## config.mk

```make
export PLATFORM = ihp-sg13g2
export DESIGN_NAME = tap_controller
export DESIGN_NICKNAME = d
export VERILOG_FILES = /design/src/rtl/tap_pkg.sv /design/src/rtl/tap_fsm.sv /design/src/rtl/tap_controller.sv
export SDC_FILE = /design/constraint.sdc
export NUM_CORES = 1
export LEC_CHECK = 0
export BUFFER_PORTS_ARGS = -buffer_cell sg13g2_buf_2
export CORE_ASPECT_RATIO = 0.9
export CORE_MARGIN = 35
export CORE_UTILIZATION = 40
export CTS_CLUSTER_SIZE = 7
export DETAILED_ROUTE_END_ITERATION = 12
export PLACE_DENSITY = 0.6
export SLEW_MARGIN = 20
export SYNTH_ARGS = -nofsm -noshare
export SYNTH_HDL_FRONTEND = slang
export SYNTH_HIERARCHICAL = 1
export SYNTH_SLANG_ARGS = --single-unit
export TNS_END_PERCENT = 10
```

## constraint.sdc

```tcl
create_clock -name tck_i -period 1 [get_ports tck_i]
set_input_delay 0 -clock tck_i [delete_from_list [all_inputs] [get_ports tck_i]]
set_output_delay 0 -clock tck_i [all_outputs]
set_load 0.01 [all_outputs]
```

## src/rtl/tap_pkg.sv

```systemverilog
// Shared types for the JTAG TAP: the 16-state FSM encoding, instruction
// opcodes and the data-register select used by the scan-path decode.
package tap_pkg;

  // IEEE 1149.1 reference encoding, so state_o matches common debug tooling.
  typedef enum logic [3:0] {
    EX2_DR = 4'h0,
    EX1_DR = 4'h1,
    SH_DR  = 4'h2,
    PA_DR  = 4'h3,
    SEL_IR = 4'h4,
    UPD_DR = 4'h5,
    CAP_DR = 4'h6,
    SEL_DR = 4'h7,
    EX2_IR = 4'h8,
    EX1_IR = 4'h9,
    SH_IR  = 4'hA,
    PA_IR  = 4'hB,
    RTI    = 4'hC,
    UPD_IR = 4'hD,
    CAP_IR = 4'hE,
    TLR    = 4'hF
  } tap_state_e;

  localparam logic [3:0] OP_EXTEST         = 4'h0;
  localparam logic [3:0] OP_SAMPLE_PRELOAD = 4'h1;
  localparam logic [3:0] OP_IDCODE         = 4'h2;
  localparam logic [3:0] OP_BYPASS         = 4'hF;

  // Length of the external boundary chain; the TAP itself never stores it.
  localparam int BS_LEN = 32;

  typedef enum logic [1:0] {
    DR_BYPASS,
    DR_IDCODE,
    DR_BOUNDARY
  } dr_sel_e;

endpackage

```

## src/rtl/tap_fsm.sv

```systemverilog
// TAP state machine: state register plus TMS-driven next-state decode.
// The next state is exported so the owner can act on entry to a state.
module tap_fsm
  import tap_pkg::*;
(
  input  logic       tck_i,
  input  logic       rst_i,
  input  logic       tms_i,
  output tap_state_e state_o,
  output tap_state_e state_nxt_o
);

  tap_state_e state;
  tap_state_e state_nxt;

  always_ff @(posedge tck_i) begin
    // NOTE: sequential state uses non-blocking assignment so every flop
    // samples pre-edge values regardless of process ordering.
    if (rst_i) state <= TLR;
    else       state <= state_nxt;
  end

  always_comb begin
    // NOTE: default first so no path through the case leaves state_nxt
    // unassigned, which would infer a latch.
    state_nxt = TLR;
    case (state)
      TLR:     state_nxt = tms_i ? TLR    : RTI;
      RTI:     state_nxt = tms_i ? SEL_DR : RTI;
      SEL_DR:  state_nxt = tms_i ? SEL_IR : CAP_DR;
      CAP_DR:  state_nxt = tms_i ? EX1_DR : SH_DR;
      SH_DR:   state_nxt = tms_i ? EX1_DR : SH_DR;
      EX1_DR:  state_nxt = tms_i ? UPD_DR : PA_DR;
      PA_DR:   state_nxt = tms_i ? EX2_DR : PA_DR;
      EX2_DR:  state_nxt = tms_i ? UPD_DR : SH_DR;
      UPD_DR:  state_nxt = tms_i ? SEL_DR : RTI;
      SEL_IR:  state_nxt = tms_i ? TLR    : CAP_IR;
      CAP_IR:  state_nxt = tms_i ? EX1_IR : SH_IR;
      SH_IR:   state_nxt = tms_i ? EX1_IR : SH_IR;
      EX1_IR:  state_nxt = tms_i ? UPD_IR : PA_IR;
      PA_IR:   state_nxt = tms_i ? EX2_IR : PA_IR;
      EX2_IR:  state_nxt = tms_i ? UPD_IR : SH_IR;
      UPD_IR:  state_nxt = tms_i ? SEL_DR : RTI;
      default: state_nxt = TLR;
    endcase
  end

  assign state_o     = state;
  assign state_nxt_o = state_nxt;

endmodule

```

## src/rtl/tap_controller.sv

```systemverilog
// JTAG TAP controller: owns IR, bypass and IDCODE registers, drives the
// boundary-cell control strobes and the falling-edge TDO stage.
module tap_controller
  import tap_pkg::*;
#(
  parameter int          IR_W       = 4,
  parameter logic [31:0] IDCODE_VAL = 32'h1000_0C4D
) (
  input  logic            tck_i,
  input  logic            rst_i,
  input  logic            tms_i,
  input  logic            tdi_i,
  input  logic            bs_so_i,
  output logic            tdo_o,
  output logic            tdo_en_o,
  output logic            clock_dr_o,
  output logic            shift_dr_o,
  output logic            update_dr_o,
  output logic            mode_o,
  output logic [3:0]      state_o,
  output logic [IR_W-1:0] ir_o
);

  // The IDCODE marker bit is forced so a bad override cannot hide the device.
  localparam logic [31:0] IDCODE_W = {IDCODE_VAL[31:1], 1'b1};

  tap_state_e      state;
  tap_state_e      state_nxt;
  dr_sel_e         dr_sel;
  logic [IR_W-1:0] ir_q;
  logic [IR_W-1:0] ir_sr;
  logic [31:0]     idcode_sr;
  logic            bypass_sr;

  logic cdr_en_d, udr_en_d, shift_dr_d, tdo_en_d, tdo_d;
  logic cdr_en, udr_en, shift_dr_q, tdo_en_q, tdo_q;

  tap_fsm u_fsm (
    .tck_i       (tck_i),
    .rst_i       (rst_i),
    .tms_i       (tms_i),
    .state_o     (state),
    .state_nxt_o (state_nxt)
  );

  // Unknown opcodes fall through to BYPASS.
  always_comb begin
    dr_sel = DR_BYPASS;
    if (ir_q == IR_W'(OP_EXTEST) || ir_q == IR_W'(OP_SAMPLE_PRELOAD))
      dr_sel = DR_BOUNDARY;
    else if (ir_q == IR_W'(OP_IDCODE))
      dr_sel = DR_IDCODE;
  end

  always_ff @(posedge tck_i) begin
    if (rst_i) begin
      ir_sr <= '0;
      ir_q  <= IR_W'(OP_IDCODE);
    end else begin
      if (state == CAP_IR)     ir_sr <= IR_W'(2'b01);
      else if (state == SH_IR) ir_sr <= {tdi_i, ir_sr[IR_W-1:1]};

      if (state_nxt == TLR)     ir_q <= IR_W'(OP_IDCODE);
      else if (state == UPD_IR) ir_q <= ir_sr;
    end
  end

  // Only the selected data register captures or shifts.
  always_ff @(posedge tck_i) begin
    if (rst_i) begin
      idcode_sr <= '0;
      bypass_sr <= 1'b0;
    end else if (state == CAP_DR) begin
      if (dr_sel == DR_IDCODE) idcode_sr <= IDCODE_W;
      if (dr_sel == DR_BYPASS) bypass_sr <= 1'b0;
    end else if (state == SH_DR) begin
      if (dr_sel == DR_IDCODE) idcode_sr <= {tdi_i, idcode_sr[31:1]};
      if (dr_sel == DR_BYPASS) bypass_sr <= tdi_i;
    end
  end

  always_comb begin
    cdr_en_d   = (dr_sel == DR_BOUNDARY) && (state == CAP_DR || state == SH_DR);
    udr_en_d   = (dr_sel == DR_BOUNDARY) && (state == UPD_DR);
    shift_dr_d = (state == SH_DR);
    tdo_en_d   = (state == SH_DR) || (state == SH_IR);
    tdo_d      = 1'b0;
    if (state == SH_IR) begin
      tdo_d = ir_sr[0];
    end else if (state == SH_DR) begin
      case (dr_sel)
        DR_IDCODE:   tdo_d = idcode_sr[0];
        DR_BOUNDARY: tdo_d = bs_so_i;
        default:     tdo_d = bypass_sr;
      endcase
    end
  end

  // Falling-edge stage: the enables settle while tck_i is low, so the
  // AND-gated strobes below cannot glitch.
  always_ff @(negedge tck_i) begin
    if (rst_i) begin
      cdr_en     <= 1'b0;
      udr_en     <= 1'b0;
      shift_dr_q <= 1'b0;
      tdo_en_q   <= 1'b0;
      tdo_q      <= 1'b0;
    end else begin
      cdr_en     <= cdr_en_d;
      udr_en     <= udr_en_d;
      shift_dr_q <= shift_dr_d;
      tdo_en_q   <= tdo_en_d;
      tdo_q      <= tdo_d;
    end
  end

  assign clock_dr_o  = tck_i & cdr_en;
  assign update_dr_o = tck_i & udr_en;
  assign shift_dr_o  = shift_dr_q;
  assign tdo_en_o    = tdo_en_q;
  assign tdo_o       = tdo_q;
  assign mode_o      = (ir_q == IR_W'(OP_EXTEST));
  assign state_o     = state;
  assign ir_o        = ir_q;

endmodule

```

## ihp-sg13g2_excerpts/config.mk

```make
# Some lines of ihp-sg13g2/config.mk
# A value set with ?= is a default, which the design's own settings replace.
export DONT_USE_CELLS += \
sg13g2_lgcp_1 \
sg13g2_sighold \
sg13g2_slgcp_1 \
sg13g2_dfrbp_2
export IO_PLACER_V ?= Metal2
export IO_PLACER_H ?= Metal3
export CORE_MARGIN ?= 17.5
export PLACE_DENSITY ?= 0.65
export MIN_ROUTING_LAYER    ?= Metal2
export MAX_ROUTING_LAYER    ?= Metal5
```

## ihp-sg13g2_excerpts/tech.lef

```lef
# Some lines of ihp-sg13g2/lef/sg13g2_tech.lef
LAYER Metal1
  TYPE ROUTING ;
  DIRECTION HORIZONTAL ;
  PITCH 0.42 ;
  WIDTH 0.16 ;
END Metal1
LAYER Metal2
  TYPE ROUTING ;
  DIRECTION VERTICAL ;
  PITCH 0.48 ;
  WIDTH 0.20 ;
END Metal2
LAYER Metal3
  TYPE ROUTING ;
  DIRECTION HORIZONTAL ;
  PITCH 0.42 ;
  WIDTH 0.20 ;
END Metal3
LAYER Metal4
  TYPE ROUTING ;
  DIRECTION VERTICAL ;
  PITCH 0.48 ;
  WIDTH 0.20 ;
END Metal4
LAYER Metal5
  TYPE ROUTING ;
  DIRECTION HORIZONTAL ;
  PITCH 0.42 ;
  WIDTH 0.20 ;
END Metal5
# Some lines of ihp-sg13g2/lef/sg13g2_stdcell.lef
SITE CoreSite
  CLASS CORE ;
  SIZE 0.48 BY 3.78 ;
END CoreSite
```

## ihp-sg13g2_excerpts/setRC.tcl

```tcl
# Some lines of ihp-sg13g2/setRC.tcl
# Resistance in kohm and capacitance in pF, per um of wire. Final timing uses extracted values instead.
set_layer_rc -layer Metal2 -resistance 2.53519E-03 -capacitance 1.69121E-04
set_layer_rc -layer Metal3 -resistance 1.54329E-03 -capacitance 1.82832E-04
set_layer_rc -layer Metal4 -resistance 6.31424E-04 -capacitance 1.66454E-04
set_layer_rc -layer Metal5 -resistance 6.84051E-04 -capacitance 8.57431E-05
set_wire_rc -signal -resistance 2.07259E-03 -capacitance 1.73072E-04
set_wire_rc -clock -resistance 2.48603E-03 -capacitance 1.44812E-04
```

## ihp-sg13g2_excerpts/cells.lib

```liberty
/* Parts of the Liberty data used for synthesis and timing (excerpt, values as in the source). It
   holds, for a selection of cell families, the type with the most instances after synthesis of run
   1. The tables are samples, cut to their first index points. Everything else is left out. */
/* ihp-sg13g2/lib/sg13g2_stdcell_typ_1p20V_25C.lib */
library (sg13g2_stdcell_typ_1p20V_25C) {
  delay_model : table_lookup;
  capacitive_load_unit (1,pf);
  leakage_power_unit : "1pW";
  time_unit : "1ns";
  voltage_unit : "1V";
  nom_temperature : 25;
  nom_voltage : 1.2;
  operating_conditions (sg13g2_stdcell_typ_1p20V_25C) {
    process : 1;
    temperature : 25;
    voltage : 1.2;
  }
  power_lut_template (passive_POWER_7x1ds1) {
    variable_1 : input_transition_time;
  }
  cell (sg13g2_a21oi_1) {
    area : 9.072;
    cell_leakage_power : 114.477;
    pin (Y) {
      direction : "output";
      function : "!((A1*A2)+B1)";
    }
    pin (A1) {
      direction : "input";
      capacitance : 0.00301392;
    }
    pin (A2) {
      direction : "input";
      capacitance : 0.00304949;
    }
    pin (B1) {
      direction : "input";
      capacitance : 0.00287829;
    }
  }
  cell (sg13g2_dfrbpq_1) {
    area : 48.9888;
    cell_leakage_power : 510.516;
    pin (Q) {
      direction : "output";
      function : "IQ";
    }
    pin (CLK) {
      direction : "input";
      capacitance : 0.00276968;
      internal_power () {
        rise_power (passive_POWER_7x1ds1) {
          index_1 ("0.0186, 0.0966");
          values ( \
            "0.0110468, 0.0106605" \
          );
        }
      }
    }
    pin (D) {
      direction : "input";
      capacitance : 0.00141962;
    }
    pin (RESET_B) {
      direction : "input";
      capacitance : 0.00508666;
    }
    ff (IQ,IQN) {
      clear : "RESET_B'";
      clocked_on : "CLK";
      next_state : "D";
    }
  }
  cell (sg13g2_nand2_1) {
    area : 7.2576;
    cell_leakage_power : 81.2456;
    pin (Y) {
      direction : "output";
      function : "!(A*B)";
    }
    pin (A) {
      direction : "input";
      capacitance : 0.00288593;
    }
    pin (B) {
      direction : "input";
      capacitance : 0.00297812;
    }
  }
  cell (sg13g2_nor3_1) {
    area : 9.072;
    cell_leakage_power : 95.0841;
    pin (Y) {
      direction : "output";
      function : "!(A+B+C)";
    }
    pin (A) {
      direction : "input";
      capacitance : 0.00301098;
    }
    pin (B) {
      direction : "input";
      capacitance : 0.00302226;
    }
    pin (C) {
      direction : "input";
      capacitance : 0.00289876;
    }
  }
}
```

[Use of the excerpt's cells after synthesis of run 1]
Cells by type
  dfrbpq_1: number 50, area 2449.4 µm²
  a21oi_1: number 35, area 317.5 µm²
  nand2_1: number 35, area 254.0 µm²
  nor3_1: number 20, area 181.4 µm²
  types not in the excerpt (21): number 104, area 1104.9 µm²
  total: number 244, area 4307.3 µm²

==> results of run 1 <==
-- flip-flops by register name (all words and copies together), names as in the netlist --
signal / flops
idcode_sr: 32
bypass_sr: 1
udr_en: 1
ir_sr: 4
ir_o: 4
shift_dr_o: 1
cdr_en: 1
tdo_o: 1
u_fsm/state_o: 4
tdo_en_o: 1
-- report_power, final --
group,switching [W],total (W),internal (W)
clock network,0.000519,0.00103,0.000510
registers,0.0000185,0.00274,0.00272
logic,0.000186,0.000362,0.000176
total,0.000724,0.00413,0.00341
-- stage by stage --
step,setup TNS (ns),util (%)
after floorplan,-3.963,-
after global placement,-2.495,50.48
after detailed placement,-2.887,50.48
after CTS,-5.183,54.17
after global routing,-7.778,54.80
final,-4.737,54.80
-- final timing paths --
path | to | slack, ns | depth (start not counted)
setup reg to reg | tdo_o | -0.24 | 4
hold / removal | ir_sr[1] | 0.02 | 3
setup / recovery | tdo_o | -0.24 | 4
hold reg to reg | idcode_sr[26] | 0.30 | 2
-- cells by family after synthesis --
logic type | Yosys count | share of synthesized area (%)
muxes | 4 | 1.685
AOI/OAI and AO/OA | 45 | 9.687
and+or+nand+nor | 119 | 26.03
DFF | 50 | 56.87
buffers and inverters | 24 | 5.392
other | 2 | 0.3370
-- layout make-up --
type                       instances  area, µm²  area share (%)
sequential                        50       2459           43.57
tie                               50      362.9           6.431
multi-input combinational        168       1711           30.32
clock buffer                      15      206.8           3.666
clock inverter                    11      59.88           1.061
timing repair buffer              79      809.2           14.34
inverter                           5      34.47          0.6109
-- what timing repair did --
action                                 in CTS  in global routing
setup buffers                               3                  2
hold buffers                                1                  0
gates resized for setup                    17                 10
setup endpoints to repair                  47                 52
endpoints found under the hold margin       1                  0
pin swaps                                  25                  8
-- routing by layer --
| layer | track usage [%] | up-vias | wire length [µm] |
|---|---|---|---|
| Metal1 | - | 1092 | - |
| Metal2 | 8.487 | 821 | 4076 |
| Metal3 | 5.715 | 22 | 3139 |
| Metal4 | 0 | 0 | 62 |
| Metal5 | 0 | - | 0 |
-- cells in the mapped netlist, drive strengths merged --
library cell | n | share of area (%)
a21o | 2 | 0.59
a21oi | 35 | 7.4
a22oi | 1 | 0.25
and2 | 5 | 1.1
buf | 18 | 4.5
dfrbpq | 50 | 57
inv | 6 | 0.88
mux2 | 4 | 1.7
nand2 | 35 | 5.9
nand2b | 5 | 1.1
nand3 | 2 | 0.42
nand3b | 28 | 8.3
nand4 | 2 | 0.51
nor2 | 12 | 2.0
nor2b | 4 | 0.84
nor3 | 20 | 4.2
nor4 | 3 | 1.0
o21ai | 7 | 1.5
or2 | 2 | 0.42
or4 | 1 | 0.34
tiehi | 2 | 0.34
-- critical path, stage by stage (launching register included) --
cell,delay [ns]
dfrbpq_2,0.19
or2_1,0.15
a21o_1,0.15
a21oi_2,0.07
a21oi_2,0.05
==> flow_summary.yaml, run 1 <==
outcome:
  status: "finished, violations left"
  violations: "setup timing"
floorplan:
  die-area_mm2: 0.03022
  ioPinCount: 19
  tap-cell-count: 0
  chipHeight_um: 168.4
  core_area_mm2: 0.01030
  start_util_pct: 41.83
  die_w_um: 179.4
  rows: 25
job:
  max_cap_viol_count: 0
timing:
  rsz0062_at_grt: "yes"
  hold_viol: 0
  worst_slack_ns: -0.2389
  drv_fanout: 0
  setup_viol: 47
  whs_ns: 0.02426
  slew_headroom_pct: 93.75
  final_max_slew_viol_count: 0
  clock_skew_ns: 0.02825
  worst_slew_pin_slew_ns: 0.1566
synth:
  netlist_area_mm2: 0.004307
  ys_warn_count: 4
  synth_seq_cells: 50
  yosysSeqAreaShare_pct: 56.87
  synth_cell_types: 25
  syn_avg_cell_area_um2: 17.65
  synthCells: 244
power_and_ir_drop:
  p_leak_nw: 317.7
  p_total_w: 0.004132
  ir_worst_vdd_mv: 7.719
  powerDensity_mw_per_mm2: 732.3
setup_path:
  r2r-start: "ir_o[3]"
  path_class: "reg -> reg"
  cp_data_arrival_time_ns: 0.92
  end_kind: "register"
  path_max_fanout: 3
  cp.required_ns: 0.68
  critPathLaunchType: "register"
  startpoint: "ir_o[3]"
routing:
  drt-pass1-iter-count: 4
  drt_iter0_drc: 83
  wl_per_cell_um: 19.26
  drc_errors: 0
  vias_per_cell: 5.119
  final_antenna_net_count: 0
  vias: 1935
  wirelength_um: 7279
placement:
  gp_congestion: 0.4852
  portBuffers: 18
  place_inst: 349
  pre_cts_slack_ns: -0.1995
  placed_cell_area_mm2: 0.005198
  dpl.hpwl_um: 5409
final_layout:
  finalNetCount: 379
  final_common_cell: "tiehi"
  diodes: 0
  drive_gt1_share_pct: 19.84
  final_cells: 378
  mostFrequentLayoutCells: "50 x tiehi, 45 x dfrbpq_1, 43 x buf_1"
  fill_cells: 579
  syn_to_final_growth_pct: 31.00
  stdcell_area_mm2: 0.005643
global_route:
  grt_antenna_before_repair: 0
  grt_pass1_wl_um: 11940
  gr-total-overflow: 0
  grt_pass1_vias: 2026
  grt_usage_pct: 3.488
  grt_max_degree: 9
clock_tree:
  clock_latency_ns: 0.32
  path_clk_slew_ns: 0.05
  cts_tree: "done"
hold_path:
  hold_class: "in -> reg"
  hold_path.startpoint: "rst_i"
Power figures use the tool's default switching activity.
==> run 2, diff against run 1 <==
--- a/config.mk
+++ b/config.mk
@@ -6,12 +6,13 @@
 export NUM_CORES = 1
 export LEC_CHECK = 0
 export BUFFER_PORTS_ARGS = -buffer_cell sg13g2_buf_2
-export CORE_ASPECT_RATIO = 0.9
+export CORE_ASPECT_RATIO = 0.7
 export CORE_MARGIN = 35
 export CORE_UTILIZATION = 40
 export CTS_CLUSTER_SIZE = 7
 export DETAILED_ROUTE_END_ITERATION = 12
 export PLACE_DENSITY = 0.6
+export REMOVE_ABC_BUFFERS = 1
 export SLEW_MARGIN = 20
 export SYNTH_ARGS = -nofsm -noshare
 export SYNTH_HDL_FRONTEND = slang
==> flow_summary.yaml, run 2 (same netlist as run 1, synthesis figures left out) <==
final_layout:
  drive_gt1_share_pct: 19.04
  largest_reg_flops: 32
  multi_input_area_mm2: 0.001695
  top_register: "idcode_sr"
  final_common_cell: "buf_1"
  diodes: 0
  final_cells: 394
  finalNetCount: 395
  syn_to_final_growth_pct: 33.66
  mostFrequentLayoutCells: "52 x buf_1, 50 x tiehi, 46 x dfrbpq_1"
  final_core_util_pct: 55.90
  regArea_mm2: 0.002457
  fill_cells: 576
global_route:
  grt_usage_pct: 3.602
  grt_antenna_before_repair: 0
  grt_pass1_wl_um: 12400
  grt_use_metal4_pct: 0
  grt_max_degree: 9
  grt_util_metal3_pct: 6.131
  grt-busiest-layer: "Metal2"
  grt_pass1_vias: 2108
  metal2_usage_pct: 8.515
  gr-total-overflow: 0
floorplan:
  die-area_mm2: 0.03043
  start_util_pct: 41.83
  core_area_mm2: 0.01030
  die_w_um: 194.0
  ioPinCount: 19
  rows: 22
  tap-cell-count: 0
  chipHeight_um: 156.8
timing:
  slew_headroom_pct: 91.95
  finalSetupTns_ns: -4.798
  drv_fanout: 0
  rsz0062_at_grt: "yes"
  worst_slack_ns: -0.2245
  final_max_slew_viol_count: 0
  hold_viol: 0
  setup_viol: 51
  worst_slew_pin_slew_ns: 0.2018
  clock_skew_ns: 0.01957
clock_tree:
  cts_tree: "done"
  path_clk_slew_ns: 0.05
  clock_latency_ns: 0.31
routing:
  drt_iter0_drc: 85
  vias_per_cell: 5.142
  final_antenna_net_count: 0
  wl_per_cell_um: 19.43
  drc_errors: 0
  vias: 2026
  wirelength_um: 7655
  drt-pass1-iter-count: 4
placement:
  place_inst: 352
  gp_congestion: 0.4900
  dpl.hpwl_um: 5579
  portBuffers: 18
setup_path:
  r2r-start: "ir_o[3]"
  rr_endpoint: "tdo_o"
  worstRegToRegCells: 4
  r2r_setup_slack_ns: -0.22
  cp_data_arrival_time_ns: 0.90
  critPathLaunchType: "register"
  cp.required_ns: 0.68
  end_kind: "register"
  path_class: "reg -> reg"
  startpoint: "ir_o[3]"
  path_max_fanout: 4
hold_path:
  hold_class: "in -> reg"
  hold_path.startpoint: "tms_i"
  whs_endpoint: "u_fsm/state_o[1]"
  min_path_cells: 4
power_and_ir_drop:
  ir_worst_vdd_mv: 9.300
  p_leak_nw: 312.0
  powerDensity_mw_per_mm2: 720.7
outcome:
  status: "finished, violations left"
  violations: "setup timing"
job:
  max_cap_viol_count: 0
-- run 2: changes by cell type in the layout (fill, tap and decap cells not counted), sizes merged --
cell,previous run,this run
buf,93,107
dlygate4sd3,1,3
-- run 2: per-layer routing --
| layer | vias up | wire length, µm |
|---|---|---|
| Metal5 | - | 0 |
| Metal4 | 0 | 214 |
| Metal3 | 33 | 3577 |
| Metal2 | 868 | 3863 |
| Metal1 | 1125 | - |
-- run 2: worst max path at each step --
stage             end  slack (ns)  cells past startpoint
5_1_grt         tdo_o       -0.25                      4
3_5_place_dp   cdr_en       -0.27                      3
4_1_cts         tdo_o       -0.22                      5
3_3_place_gp   cdr_en       -0.21                      4
2_1_floorplan  udr_en       -0.52                      3
6_report        tdo_o       -0.22                      4
-- run 2: critical path: stages (launching register included) --
cell and delay (ns):
dfrbpq_1 0.18, or2_1 0.14, a21o_1 0.14, a21oi_2 0.07, a21oi_2 0.05
-- run 2: power breakdown --
part | total [W] | internal [W] | switching (W)
Clock | 0.00102 | 0.000510 | 0.000507
Sequential | 0.00274 | 0.00272 | 0.0000173
Combinational | 0.000392 | 0.000195 | 0.000197
Total | 0.00415 | 0.00343 | 0.000721
-- run 2: timing repair --
action | in CTS | in global routing
pin swaps | 11 | 5
gates resized for setup | 29 | 9
endpoints found under the setup margin | 50 | 55
hold buffers | 2 | 1
setup buffers | 6 | 10
endpoints found under the hold margin | 3 | 1
-- run 2: cell type report --
| class | instances | area share (%) |
|---|---|---|
| clock buffer | 15 | 3.593 |
| clock inverter | 11 | 1.040 |
| inverter | 5 | 0.5673 |
| multi-input combinational | 168 | 29.44 |
| sequential | 50 | 42.67 |
| tie | 50 | 6.303 |
| timing repair buffer | 95 | 16.39 |
-- run 2: through the flow --
step	power [W]	worst slack (ns)	hold slack, ns	instance area, µm²
after floorplan	0.002977	-0.5185	0.05272	4462
after global placement	0.003125	-0.2107	0.1365	5175
after detailed placement	0.003126	-0.2686	0.1365	5175
after CTS	0.004167	-0.2247	0.0009035	5628
after global routing	0.004306	-0.2540	0.02778	5757
final	0.004149	-0.2245	0.04014	5757
==> run 3, diff against run 2 <==
--- a/config.mk
+++ b/config.mk
@@ -5,6 +5,7 @@
 export SDC_FILE = /design/constraint.sdc
 export NUM_CORES = 1
 export LEC_CHECK = 0
+export ABC_AREA = 1
 export BUFFER_PORTS_ARGS = -buffer_cell sg13g2_buf_2
 export CORE_ASPECT_RATIO = 0.7
 export CORE_MARGIN = 35
==> flow_summary.yaml, run 3 <==
routing:
  metal3_length_um: 3608
  drt_iter0_drc: 68
  dr_wl_metal4_um: 135
  final_antenna_net_count: 0
  wl_per_cell_um: 19.14
  wl_metal2_um: 4354
  wirelength_um: 8098
  drc_errors: 0
  drt-pass1-iter-count: 4
  vias: 2105
  vias_per_cell: 4.976
placement:
  pre_cts_slack_ns: -0.2243
  dpl.hpwl_um: 5979
  portBuffers: 18
  gp_congestion: 0.4915
  placed_cell_area_mm2: 0.005358
timing:
  worst_slack_ns: -0.2238
  slew_headroom_pct: 93.60
  final_max_slew_viol_count: 0
  setup_viol: 33
  hold_viol: 0
  worst_slew_pin_slew_ns: 0.1604
  clock_skew_ns: 0.02144
  rsz0062_at_grt: "yes"
  drv_fanout: 0
synth:
  ys_warn_count: 4
  synthFlopType: "dfrbpq_1"
  synth_seq_cells: 50
  syn_avg_cell_area_um2: 16.02
  yosys.cell_count.top_type: "dfrbpq_1"
  yosysSeqAreaShare_pct: 55.01
  synth_top_area_cell: "dfrbpq_1"
  netlist_area_mm2: 0.004453
  yosys-top-cells-area: "dfrbpq_1 55%, nand3_1 8.6%, nand2_1 7.5%"
  ys_top_cells_by_count: "50 x dfrbpq_1, 46 x nand2_1, 42 x nand3_1"
  yosys.area.top_type_share_pct: 55.01
  synth_cell_types: 24
  synthCells: 278
power_and_ir_drop:
  ir_worst_vdd_mv: 26.72
  p_leak_nw: 315.1
  powerDensity_mw_per_mm2: 744.2
  p_total_w: 0.004321
global_route:
  gr-total-overflow: 0
  grt_max_degree: 9
  grt_usage_pct: 3.610
  grt_pass1_vias: 2190
  grt_pass1_wl_um: 12570
  grt_antenna_before_repair: 0
final_layout:
  stdcell_area_mm2: 0.005806
  finalNetCount: 424
  largest_reg_flops: 32
  fill_cells: 608
  mostFrequentLayoutCells: "50 x tiehi, 44 x dfrbpq_1, 42 x nand3_1, 42 x buf_1, 37 x nand2_1"
  drive_gt1_share_pct: 23.64
  syn_to_final_growth_pct: 30.40
  top_register: "idcode_sr"
  final_common_cell: "tiehi"
  diodes: 0
clock_tree:
  clock_latency_ns: 0.31
  cts_tree: "done"
  path_clk_slew_ns: 0.05
setup_path:
  cpPeakStageDelay_ns: 0.21
  cp.required_ns: 0.68
  cp_slowest_cell: "dfrbpq_2"
  path_buf_inv: 1
  cp_common_cell: "nand2_1"
  path_class: "reg -> reg"
  critPathLaunchType: "register"
  crit_family: "simple AND/OR/NAND/NOR gates"
  path_max_fanout: 2
  end_kind: "register"
  cp_data_arrival_time_ns: 0.90
  worstPathCellList: "inv_2, nor2_2, nand2_2, nor3_2, nand2_1, nand2_1"
floorplan:
  rows: 22
  tap-cell-count: 0
  die-area_mm2: 0.03104
  die_w_um: 196.1
  core_area_mm2: 0.01046
  chipHeight_um: 158.3
  ioPinCount: 19
  start_util_pct: 42.57
hold_path:
  hold_class: "in -> reg"
outcome:
  violations: "setup timing"
  status: "finished, violations left"
job:
  max_cap_viol_count: 0
## run 3: cell count changes after synthesis, moves of 7 or more
cell	delta
nand3_1	+40
nand3b_1	-28
a21oi_1	-23
inv_1	+16
nor2_1	+16
nor3_1	-13
nand2_1	+11
buf_1	-7
o21ai_1	+7
## run 3: final timing paths
check / from / end / depth (start not counted) / slack, ns
max: u_fsm/state_o[1] / tdo_o / 6 / -0.22
min: tms_i / u_fsm/state_o[0] / 4 / 0.06
max reg2reg: u_fsm/state_o[1] / tdo_o / 6 / -0.22
min reg2reg: idcode_sr[7] / idcode_sr[7] / 2 / 0.30
## run 3: stage by stage
stage          setup TNS (ns)  instances  utilization, %  hold slack [ns]
4_1_cts                -2.664        417           54.81          0.02347
6_report               -2.439        423           55.52          0.05783
2_1_floorplan          -13.01        312               -          0.05633
3_5_place_dp           -3.436        392           51.23           0.1299
3_3_place_gp           -2.955        392           51.23           0.1299
5_1_grt                -5.995        423           55.52          0.01966
## run 3: repair_timing
action                                  CTS  global route
gates resized for setup                  23            10
pin swaps                                 6             6
hold buffers                              2             0
endpoints found under the hold margin     6             0
setup buffers                             0             6
endpoints found under the setup margin   48            53
## run 3: tightest hold or removal path: cells and delay by family
kind | cells | cell delay, ns
AOI/OAI and AO/OA | 1 | 0.10
buffers and inverters | 2 | 0.17
and+or+nand+nor | 1 | 0.04
## run 3: metal layers
metal	global-route usage, %	up-vias	share of wire, %
Metal5	0	-	0
Metal4	0	0	1.7
Metal3	6.237	30	45
Metal1	-	1187	-
Metal2	8.446	888	54
## run 3: cell families after synthesis
group | Yosys count | synth area share, %
compound gates | 33 | 7.415
flops | 50 | 55.01
buf+inv | 40 | 8.028
simple gates | 153 | 29.22
other cells | 2 | 0.3260
## run 3: area by class of cell
class                   count  area [µm²]  share of cell area [%]
flip-flops and latches     50        2460                   42.38
multi-input cells         186        1691                   29.12
repair buffers             86       870.9                   15.00
tie cells                  50       362.9                   6.250
clock buffers              15       206.8                   3.563
inverters                  23       143.3                   2.469
clock inverters            13       70.76                   1.219
## run 3: power breakdown
group	switching [W]	internal, W
sequential	0.0000253	0.00275
combinational	0.000290	0.000226
clock	0.000523	0.000510
